--- config.mk ---
export PLATFORM = asap7
export DESIGN_NAME = dvp_frame_gen
export DESIGN_NICKNAME = d
export VERILOG_FILES = /design/src/rtl/dvp_frame_gen.sv
export SDC_FILE = /design/constraint.sdc
export NUM_CORES = 1
export LEC_CHECK = 0
export BUFFER_PORTS_ARGS = -buffer_cell BUFx2_ASAP7_75t_R
export CORE_ASPECT_RATIO = 1.75
export CORE_MARGIN = 1
export CORE_UTILIZATION = 60
export CORNER = TC
export CTS_CLUSTER_DIAMETER = 5
export DETAILED_ROUTE_END_ITERATION = 16
export PLACE_DENSITY_LB_ADDON = 0.12
export SYNTH_ARGS = -nofsm -noshare
export SYNTH_HDL_FRONTEND = slang
export SYNTH_SLANG_ARGS = --single-unit
export TNS_END_PERCENT = 10
--- constraint.sdc ---
# times in ps, capacitances in fF
create_clock -name clk -period 1060 [get_ports clk]
set_input_delay 106 -clock clk [delete_from_list [all_inputs] [get_ports clk]]
set_output_delay 106 -clock clk [all_outputs]
set_load 2 [all_outputs]
--- src/rtl/dvp_frame_gen.sv ---
// DVP frame source: vsync/href/data timing with configurable geometry, blanking
// and test patterns, single-shot or continuous.
module dvp_frame_gen #(
  parameter int WIDTH      = 24,
  parameter int HEIGHT     = 16,
  parameter int BPP        = 2,
  parameter int DATA_W     = 8,
  parameter int VSYNC_LEN  = 10,
  parameter int VBP_LEN    = 20,
  parameter int HBLANK_LEN = 10,
  parameter int VFP_LEN    = 10
) (
  input  logic              clk,
  input  logic              rst_n,
  input  logic              start,
  input  logic              continuous,
  input  logic [1:0]        mode,
  input  logic [DATA_W-1:0] const_val,
  output logic              vsync,
  output logic              href,
  output logic [DATA_W-1:0] data,
  output logic              busy,
  output logic              frame_done,
  output logic [15:0]       frame_cnt
);

  if (WIDTH < 1 || HEIGHT < 1 || BPP < 1 || BPP > 4 || DATA_W < 1 ||
      VSYNC_LEN < 1 || VBP_LEN < 1 || HBLANK_LEN < 1 || VFP_LEN < 1) begin : g_param_check
    $error("dvp_frame_gen: illegal parameter value");
  end

  localparam int unsigned MAX_A   = (VSYNC_LEN > VBP_LEN) ? VSYNC_LEN : VBP_LEN;
  localparam int unsigned MAX_B   = (HBLANK_LEN > VFP_LEN) ? HBLANK_LEN : VFP_LEN;
  localparam int unsigned CNT_MAX = (MAX_A > MAX_B) ? MAX_A : MAX_B;
  localparam int unsigned CNT_W   = $clog2(CNT_MAX + 1);
  localparam int unsigned XW      = $clog2(WIDTH + 1);
  localparam int unsigned YW      = $clog2(HEIGHT + 1);
  localparam int unsigned BW      = 2;

  typedef enum logic [2:0] {
    S_IDLE, S_VSYNC, S_VBP, S_LINE, S_HBLANK, S_VFP
  } state_t;

  state_t            state, state_d;
  logic [CNT_W-1:0]  cnt, cnt_d;
  logic [BW-1:0]     b, b_d;
  logic [XW-1:0]     x, x_d;
  logic [YW-1:0]     y, y_d;
  logic [1:0]        mode_q, mode_d;
  logic [DATA_W-1:0] cv_q, cv_d;
  logic [15:0]       frame_cnt_d;
  logic              vsync_d, href_d, busy_d, done_d;
  logic [DATA_W-1:0] data_d;

  // Next state, counters, and the output values that go with the next state
  always_comb begin
    state_d     = state;
    cnt_d       = cnt;
    b_d         = b;
    x_d         = x;
    y_d         = y;
    mode_d      = mode_q;
    cv_d        = cv_q;
    frame_cnt_d = frame_cnt;
    vsync_d     = 1'b0;
    href_d      = 1'b0;
    busy_d      = 1'b0;
    done_d      = 1'b0;
    data_d      = '0;

    case (state)
      S_IDLE: begin
        if (start) begin
          state_d = S_VSYNC;
          cnt_d   = '0;
          mode_d  = mode;
          cv_d    = const_val;
        end
      end
      S_VSYNC: begin
        if (cnt == CNT_W'(VSYNC_LEN - 1)) begin
          state_d = S_VBP;
          cnt_d   = '0;
        end else begin
          cnt_d = cnt + CNT_W'(1);
        end
      end
      S_VBP: begin
        if (cnt == CNT_W'(VBP_LEN - 1)) begin
          state_d = S_LINE;
          cnt_d   = '0;
          b_d     = '0;
          x_d     = '0;
          y_d     = '0;
        end else begin
          cnt_d = cnt + CNT_W'(1);
        end
      end
      S_LINE: begin
        if (b == BW'(BPP - 1)) begin
          b_d = '0;
          if (x == XW'(WIDTH - 1)) begin
            state_d = S_HBLANK;
            x_d     = '0;
            cnt_d   = '0;
          end else begin
            x_d = x + XW'(1);
          end
        end else begin
          b_d = b + BW'(1);
        end
      end
      S_HBLANK: begin
        if (cnt == CNT_W'(HBLANK_LEN - 1)) begin
          cnt_d = '0;
          if (y == YW'(HEIGHT - 1)) begin
            state_d = S_VFP;
          end else begin
            state_d = S_LINE;
            y_d     = y + YW'(1);
          end
        end else begin
          cnt_d = cnt + CNT_W'(1);
        end
      end
      S_VFP: begin
        if (cnt == CNT_W'(VFP_LEN - 1)) begin
          cnt_d       = '0;
          frame_cnt_d = frame_cnt + 16'd1;
          if (continuous) begin
            state_d = S_VSYNC;
            mode_d  = mode;
            cv_d    = const_val;
          end else begin
            state_d = S_IDLE;
          end
        end else begin
          cnt_d = cnt + CNT_W'(1);
        end
      end
      default: state_d = S_IDLE;
    endcase

    vsync_d = (state_d == S_VSYNC);
    href_d  = (state_d == S_LINE);
    busy_d  = (state_d != S_IDLE);
    done_d  = (state_d == S_VFP) && (cnt_d == CNT_W'(VFP_LEN - 1));

    // Checker tile bit ((x>>2)^(y>>2))&1 is bit 2 of x^y
    if (state_d == S_LINE) begin
      case (mode_d)
        2'd0:    data_d = cv_d + DATA_W'(b_d);
        2'd1:    data_d = DATA_W'(x_d) + DATA_W'(b_d);
        2'd2:    data_d = (((32'(x_d) ^ 32'(y_d)) & 32'd4) != 32'd0) ? '1 : '0;
        default: data_d = DATA_W'(frame_cnt_d) + DATA_W'(b_d);
      endcase
    end
  end

  always_ff @(posedge clk) begin
    if (!rst_n) begin
      state      <= S_IDLE;
      cnt        <= '0;
      b          <= '0;
      x          <= '0;
      y          <= '0;
      mode_q     <= '0;
      cv_q       <= '0;
      frame_cnt  <= '0;
      vsync      <= 1'b0;
      href       <= 1'b0;
      data       <= '0;
      busy       <= 1'b0;
      frame_done <= 1'b0;
    end else begin
      state      <= state_d;
      cnt        <= cnt_d;
      b          <= b_d;
      x          <= x_d;
      y          <= y_d;
      mode_q     <= mode_d;
      cv_q       <= cv_d;
      frame_cnt  <= frame_cnt_d;
      vsync      <= vsync_d;
      href       <= href_d;
      data       <= data_d;
      busy       <= busy_d;
      frame_done <= done_d;
    end
  end

endmodule

==> reports/results.txt, run 1 <==
Sw frac: 25.7%
Number of diodes: 0
CP max FO: 20
Clk slew on worst S/H paths: 21 ps
Routed via count: 4,052
Async set or reset register ratio after synthesis: 0%
Placement-stage cell area: 57.5 µm²
Core Area: 85.9 µm²
Num CTS Buffers: 9
Sink Count: 58
Critical Path Source Type: flip-flop
Status: complete, no violations
CP Data Arrival Time: 675 ps
Beginning of the critical path: state[1]
Slew HR: 49.6%
Synthesized cell area: 53.2 µm²
Synthesis Warnings: 1
Bufs on Longest Clock Path: 2
Critical path cell sequence: INVx1 -> NOR2x1 -> AO22x1 -> OR3x1 -> AND2x2 -> OA211x2 -> AOI21x1 -> FAx1 -> OA211x2 -> AO21x1 -> XOR2x2 -> AO22x1
Final min period: 624 ps
Int Pwr: 0.108 mW
Kind of critical path: flip-flop to flip-flop
DRC: 0
Final period util: 58.9%
Fill cell count: 498
Number of global-route vias before repair: 3,814
Measured slew at the worst slew-check pin: 161 ps
Dominant synthesized flop cell: DFFHQNx1
Reg-to-Reg Start: state[1]
Post-synthesis sequential area ratio: 31.8%
Vias per std cell: 7.06
Max Clock Freq: 1600 MHz
Total power: 0.145 mW
Worst path buffer plus inverter count: 1
Pwr dens: 2430 mW/mm²
Post-synthesis net count: 460
Power share of the combinational group: 12.3%
Final worst slack: 436 ps
Syn Area/Cell: 0.120 µm²
Most frequent cells in the layout: 59 x INVx1, 58 x DFFHQNx1, 41 x AND2x2, 41 x BUFx2, 38 x AND3x1
P&R area growth vs syn: 11.8%
Yosys cell types: 38
Maxcap violations: 0
PostCTS Resize Cnt: 0
Final core utilization: 69.2%
Final instance area: 59.5 µm²
Synthesized instance count: 444
Crit path capture type: flip-flop
Origin of the worst min-delay path: frame_cnt[14]
Global-route wire length before repair: 1780 µm
Area contributors post-synth: DFFHQNx1 32%, AND2x2 6.7%, AND3x1 6.2%, OA21x2 6.1%, INVx1 4.8%
Hold Path Class: flip-flop to flip-flop
Pin count of the biggest net entering global routing: 45
Hold Vio Cnt, Final: 0
Initial Util: 62.0%
Slew Limit Fails: 0
Starting DRT DRC Count: 54
RSZ-0062 raised after global routing: no
Slowest CP cell: DFFHQNx1
Synthesis-stage register bit count: 58
Pre-Repair DR Iteration Count: 4
Fraction of layout cells with a size suffix above 1: 37.8%
Worst hold stages: 2
WL/cell: 1.95 µm
Number of setup violations in the final report: 0
Post-CTS Hold Buffers: 0
DRT antenna net count: 0
Pre-CTS WS: 442 ps
Grt ovf: 0
CTS root buf: BUFx4
Port bufs: 41
Post-synth top area share: 31.8%
R2R depth: 12
Routed Wire Length: 1120 µm
Die height: 14.5 µm
HPWL after DPL: 869 µm
Delay-heaviest family, CP: compound AO/OA/AOI/OAI gates
Clock skew: 3.41 ps
Die X: 9.12 µm
Biggest area consumer among synthesized cells: DFFHQNx1
Flop pwr share: 46.3%
CTS tree: built
Critical path's largest stage delay: 114 ps
Clk pwr share: 41.4%
P_sw: 0.0371 mW
Worst-skew pair later-pin latency: 62 ps
DIE AREA: 132 µm²
Worst ir drop on vdd: 0.000688 V
Row Count: 45
Htree depth: 3
Gr usage total: 10.7%
Total negative setup slack: 0 ps
Most common cell after layout, fill and taps aside: INVx1
Crit path required time: 1111 ps
Leak Pwr: 57.5 nW
Total setup buffers inserted after CTS: 0
CP Depth: 12
Ports: 42
GPL Wtd Cong: 0.584
Final net count: 495
flip-flops by register name (all words and copies together), names as in the netlist:
name,cells
frame_done,1
cnt,5
data,8
mode_q,2
x,5
busy,1
href,1
cv_q,8
frame_cnt,16
vsync,1
b,2
y,5
state,3
kinds of logic after synthesis:
| family | after synthesis | share of synthesized area, % |
|---|---|---|
| simple gates | 184 | 32.1 |
| buf+inv | 77 | 7.61 |
| compound gates | 108 | 23.2 |
| xor+xnor | 15 | 4.55 |
| flops | 58 | 31.8 |
| fa+ha+maj | 2 | 0.767 |
cell usage after synthesis, drive strengths merged, types with 7 or more instances:
| cell | n |
|---|---|
| INV | 60 |
| DFFHQN | 58 |
| AND2 | 41 |
| AND3 | 38 |
| OA21 | 32 |
| OR3 | 25 |
| AO21 | 21 |
| OA211 | 20 |
| NAND2 | 19 |
| NOR2 | 18 |
| BUF | 17 |
| OR2 | 11 |
| XNOR2 | 11 |
| AOI21 | 9 |
| OR4 | 8 |
| AND4 | 7 |
| OAI21 | 7 |
power groups by stage:
stage / logic [mW] / registers [mW] / clock network, mW
after floorplan: 0.0158 / 0.0689 / 0
after global placement: 0.0174 / 0.0696 / 0
after detailed placement: 0.0175 / 0.0696 / 0
after CTS: 0.0176 / 0.0670 / 0.0598
after global routing: 0.0185 / 0.0670 / 0.0621
final: 0.0178 / 0.0669 / 0.0600
cell type report:
class	instances	area (µm²)	area share (%)
sequential	58	16.9	28.4
timing repair buffer	41	2.99	5.02
clock buffer	14	1.91	3.21
inverter	60	2.65	4.46
multi-input combinational	309	32.3	54.2
tap	90	2.62	4.41
clock inverter	2	0.146	0.245
metal layers:
metal,up-vias,GRT usage [%],wire [µm]
M4,56,1.54,67
M1,1608,-,-
M6,0,0,0
M3,243,26.3,657
M2,2145,18.1,349
M7,-,0,0
M5,0,5.12,48
metrics by stage:
step	hold WS (ps)	instances
after floorplan	66.1	444
after global placement	68.0	558
after detailed placement	68.2	558
after CTS	68.6	574
after global routing	73.3	574
final	69.1	574
path summary, 6_finish.rpt:
kind,slack (ps),end
max,436,data[4]
min,69,frame_cnt[14]
max reg2reg,436,data[4]
min reg2reg,69,frame_cnt[14]
worst register-to-register path, delay by kind of cell, from the launching register on:
family	cells	stage delay, ps
buffers and inverters	1	91
flip-flops	1	114
adder cells (fa/ha/maj)	1	46
AO/OA/AOI/OAI	6	204
XOR/XNOR	1	33
AND/OR/NAND/NOR	3	124
Note: power is estimated with default switching activity, not from simulation.
==> run 2: changes to the inputs <==
CORE_UTILIZATION = 54   (was 60)
clock period = 561 ps   (was 1060 ps; I/O delays follow)
==> run 2 against run 1 <==
Total power increased by 91%. Non-clock buffer count increased by 10. Cell count increased by 2.8%. Wire length increased by 0.71%. Design area increased by 1.9%. Critical endpoint unchanged. Critical path depth unchanged. Clock power increased by 92%. Sequential cell count unchanged. Combinational power increased by 100%.
==> reports/results.txt, run 2 (synthesis gave the netlist of run 1 again) <==
Global-route wire length before repair: 1790 µm
Origin of the worst min-delay path: const_val[1]
Final instance area: 60.6 µm²
Slew HR: 51.9%
Critical Path Source Type: flip-flop
CP max FO: 8
Hold Path Sink: cv_q[1]
DRC: 0
Worst-skew pair later-pin latency: 61 ps
Hold Vio Cnt, Final: 0
Final min period: 532 ps
Clock skew: 3.66 ps
Beginning of the critical path: cnt[2]
Number of setup violations in the final report: 0
R2R Path End: data[4]
CTS tree: built
Reg-to-reg slack, setup: 29 ps
Grt ovf: 0
Most common cell after layout, fill and taps aside: INVx1
Pin count of the biggest net entering global routing: 45
Most frequent cells in the layout: 59 x INVx1, 58 x DFFHQNx1, 41 x AND2x2, 41 x BUFx2, 38 x AND3x1
P&R area growth vs syn: 13.9%
Top reg by flops: frame_cnt
Critical path's largest stage delay: 71 ps
Final core utilization: 62.8%
Kind of critical path: flip-flop to flip-flop
Htree depth: 3
Pwr dens: 4570 mW/mm²
Status: complete, no violations
Slowest CP cell: DFFHQNx1
RSZ-0062 raised after global routing: no
Worst ir drop on vdd: 0.00139 V
Max FFs per register: 16
Die height: 15.1 µm
Bufs on Longest Clock Path: 2
WL/cell: 1.92 µm
Crit path capture type: flip-flop
GR Layer Usage M2: 16.2%
Area taken by flip-flops and latches: 16.9 µm²
Total setup buffers inserted after CTS: 0
Crit path required time: 611 ps
Total negative setup slack: 0 ps
HPWL after DPL: 885 µm
Number of diodes: 0
DIE AREA: 144 µm²
Final period util: 94.9%
Row Count: 48
Critical path cell sequence: NAND2x1 -> OR5x1 -> OA211x2 -> OR3x1 -> AND2x2 -> OA211x2 -> AOI21x1 -> FAx1 -> OA211x2 -> AO21x1 -> XOR2x2 -> AO22x1
Top cell by count, worst path: OA211x2
Largest regs: frame_cnt (16), cv_q (8), data (8)
Vias per std cell: 6.90
Maxcap violations: 0
Hold slack: 26.5 ps
Measured slew at the worst slew-check pin: 154 ps
GPL Wtd Cong: 0.591
Pre-Repair DR Iteration Count: 2
Reg-to-Reg Start: cnt[2]
Clk slew on worst S/H paths: 22 ps
Final worst slack: 28.8 ps
Leak Pwr: 59.2 nW
Die X: 9.51 µm
Routed via count: 4,073
Port bufs: 41
M4 usage: 2.41%
Number of global-route vias before repair: 3,906
Placement-stage cell area: 58.5 µm²
Pre-CTS WS: 30.4 ps
Multi-input gate area: 32.3 µm²
DRT antenna net count: 0
CTS root buf: BUFx4
Final net count: 505
Worst hold stages: 2
Hold Path Class: primary input to flip-flop
R2R depth: 12
Ports: 42
Fill cell count: 545
Initial Util: 55.1%
Top Usage Layer GRT: M3
Routed Wire Length: 1130 µm
Starting DRT DRC Count: 74
Routing usage on M3: 25.2%
CP Data Arrival Time: 582 ps
Fraction of layout cells with a size suffix above 1: 39.1%
Max Clock Freq: 1880 MHz
Slew Limit Fails: 0
Gr usage total: 9.97%
Core Area: 96.6 µm²
Post-CTS Hold Buffers: 0
Sink Count: 58
Num CTS Buffers: 9
PostCTS Resize Cnt: 0
## run 2: changes by cell type in the layout (fill, tap and decap cells not counted)
cell    delta
INVx3      -2
BUFx4f     +1
INVx5      +1
BUFx3     +10
## run 2: area by class of cell
class	count	area share [%]
Timing Repair Buffer	51	6.37
Sequential cell	58	27.9
Inverter	60	4.38
Multi-Input combinational cell	309	53.2
Clock buffer	15	3.34
Tap cell	96	4.62
Clock inverter	1	0.168
## run 2: per-layer routing
metal  vias up  wire (µm)
M7           -          0
M6           0          0
M5           0         38
M4          45         77
M3         208        678
M2        2192        336
M1        1628          -
## run 2: power breakdown
group / switching, mW / total [mW] / internal (mW)
logic: 0.0209 / 0.0360 / 0.0150
registers: 0.00119 / 0.126 / 0.124
clock network: 0.0474 / 0.115 / 0.0678
## run 2: per-stage QoR
| stage | total power [mW] | cells |
|---|---|---|
| global route | 0.283 | 590 |
| finish | 0.277 | 590 |
| CTS | 0.278 | 590 |
| detailed placement | 0.166 | 574 |
| floorplan | 0.160 | 444 |
| global placement | 0.166 | 574 |
## run 2: critical path: cells and delay by family, from the launching register on
kind / cells / cell delay (ps)
AOI/OAI and AO/OA: 6 / 207
and+or+nand+nor: 4 / 161
xor gates and xnor gates: 1 / 34
adders and majority gates: 1 / 46
DFF: 1 / 71
## run 2: how the worst max path moves through the flow
| stage | to |
|---|---|
| floorplan | data[4] |
| global placement | data[4] |
| detailed placement | data[4] |
| CTS | data[4] |
| global route | data[4] |
| finish | data[4] |
==> run 3: changes to the inputs <==
CORE_UTILIZATION = 60   (was 54)
clock period = 545 ps   (was 561 ps; I/O delays follow)
==> run 3 against run 2 <==
Setup slack worse by 16 ps. Count of clock-buffer cells in the layout shrank 1. Total power rose by 0.18%. Register-to-register slack got worse by 16 ps. Clock power is 3% lower. Largest power group unchanged. First-iteration DRC count fell by 14%. Core utilization grew 7.3 points. Die area fell by 8.3%. Via count rose by 1.3%. Sequential cell count is the same. Critical path type unchanged. Maximum frequency hardly changed.
==> reports/results.txt, run 3 (synthesis gave the netlist of run 1 again) <==
Largest regs: frame_cnt (16), cv_q (8), data (8)
Fraction of layout cells with a size suffix above 1: 39.0%
Slew Limit Fails: 0
Slew HR: 48.6%
Most common cell after layout, fill and taps aside: INVx1
Pwr dens: 4600 mW/mm²
Status: complete, no violations
Number of global-route vias before repair: 3,777
CP max FO: 9
Grt ovf: 0
Hold slack: 25.5 ps
Ports: 42
Vias per std cell: 7.09
Post-CTS Hold Buffers: 0
Critical path cell sequence: NAND2x1 -> OR5x2 -> OA211x2 -> OR3x1 -> AND2x2 -> OA211x2 -> AOI21x1 -> FAx1 -> BUFx3 -> OA21x2 -> AO32x1 -> XNOR2x2 -> AO21x1
DRT antenna net count: 0
CP Data Arrival Time: 582 ps
Max Clock Freq: 1880 MHz
Max FFs per register: 16
M3 wire length: 639 µm
Final net count: 505
Starting DRT DRC Count: 64
Sink Count: 58
Num CTS Buffers: 9
Top reg by flops: frame_cnt
Pin count of the biggest net entering global routing: 45
HPWL after DPL: 878 µm
Initial Util: 62.0%
Row Count: 45
Hold Vio Cnt, Final: 0
Crit path required time: 595 ps
R2R depth: 13
Kind of critical path: flip-flop to flip-flop
Crit path capture type: flip-flop
Worst-skew pair later-pin latency: 61 ps
Leak Pwr: 59.0 nW
Die X: 9.12 µm
Measured slew at the worst slew-check pin: 164 ps
Clock skew: 3.73 ps
DRC: 0
Fill cell count: 461
Routed via count: 4,125
Htree depth: 3
Slowest CP cell: OR5x2
Maxcap violations: 0
Top cell by count, worst path: OA211x2
Final min period: 532 ps
WL/cell: 1.92 µm
P&R area growth vs syn: 13.2%
GPL Wtd Cong: 0.547
RSZ-0062 raised after global routing: no
Total negative setup slack: 0 ps
Final core utilization: 70.1%
Number of setup violations in the final report: 0
CTS root buf: BUFx4
Gr usage total: 10.5%
Pre-Repair DR Iteration Count: 2
Hold Path Class: primary input to flip-flop
Worst hold stages: 2
Routed Wire Length: 1120 µm
Global-route wire length before repair: 1770 µm
DRT M2 WL: 353 µm
Number of diodes: 0
Critical path's largest stage delay: 73 ps
Critical Path Source Type: flip-flop
DIE AREA: 132 µm²
CTS tree: built
DR WL M4: 75 µm
Port bufs: 41
Clk slew on worst S/H paths: 20 ps
Core Area: 85.9 µm²
Final period util: 97.7%
Worst ir drop on vdd: 0.00202 V
Most frequent cells in the layout: 59 x INVx1, 58 x DFFHQNx1, 41 x AND2x2, 41 x BUFx2, 38 x AND3x1
Bufs on Longest Clock Path: 2
Die height: 14.5 µm
[run 3: cell type report]
class,count,area [µm²],share of cell area [%]
clock buffer,14,1.91,3.17
inverter,60,2.65,4.40
multi-input combinational,309,32.3,53.6
sequential,58,16.9,28.1
tap,90,2.62,4.36
timing repair buffer,51,3.86,6.41
[run 3: where the power goes]
| group | internal (mW) | switching, mW |
|---|---|---|
| Sequential | 0.128 | 0.00123 |
| Combinational | 0.0155 | 0.0216 |
| Clock | 0.0654 | 0.0453 |
[run 3: metal layers]
metal  global-route usage [%]  share of wire (%)
M6                          0                  0
M5                       4.74                4.5
M3                       24.9                 57
M2                       18.3                 32
M7                          0                  0
M4                       2.39                6.7
[run 3: worst max-delay path: cells and delay by family (launching register included)]
family	cells	cell delay (ps)
buffers and inverters	1	30
and+or+nand+nor	4	176
AOI/OAI and AO/OA	6	184
xor gates and xnor gates	1	32
DFF	1	71
adders and majority gates	1	25
[run 3: path summary, 6_finish.rpt]
| check | slack [ps] | endpoint | start |
|---|---|---|---|
| max reg2reg | 13 | data[5] | cnt[2] |
| max | 13 | data[5] | cnt[2] |
| min reg2reg | 69 | frame_cnt[14] | frame_cnt[14] |
| min | 26 | cv_q[1] | const_val[1] |
[run 3: timing repair]
action                     CTS  global route
gates resized for setup      0             1
setup buffers                0             0
setup endpoints to repair    0             2
[run 3: metrics by stage]
stage | instance area, µm² | instances | power, mW | setup WS (ps)
after floorplan | 53.2 | 444 | 0.165 | 29.3
after global placement | 58.3 | 568 | 0.171 | 23.6
after detailed placement | 58.3 | 568 | 0.171 | 13.7
after CTS | 60.2 | 582 | 0.278 | 14.2
after global routing | 60.3 | 582 | 0.284 | 1.37
final | 60.3 | 582 | 0.277 | 12.6
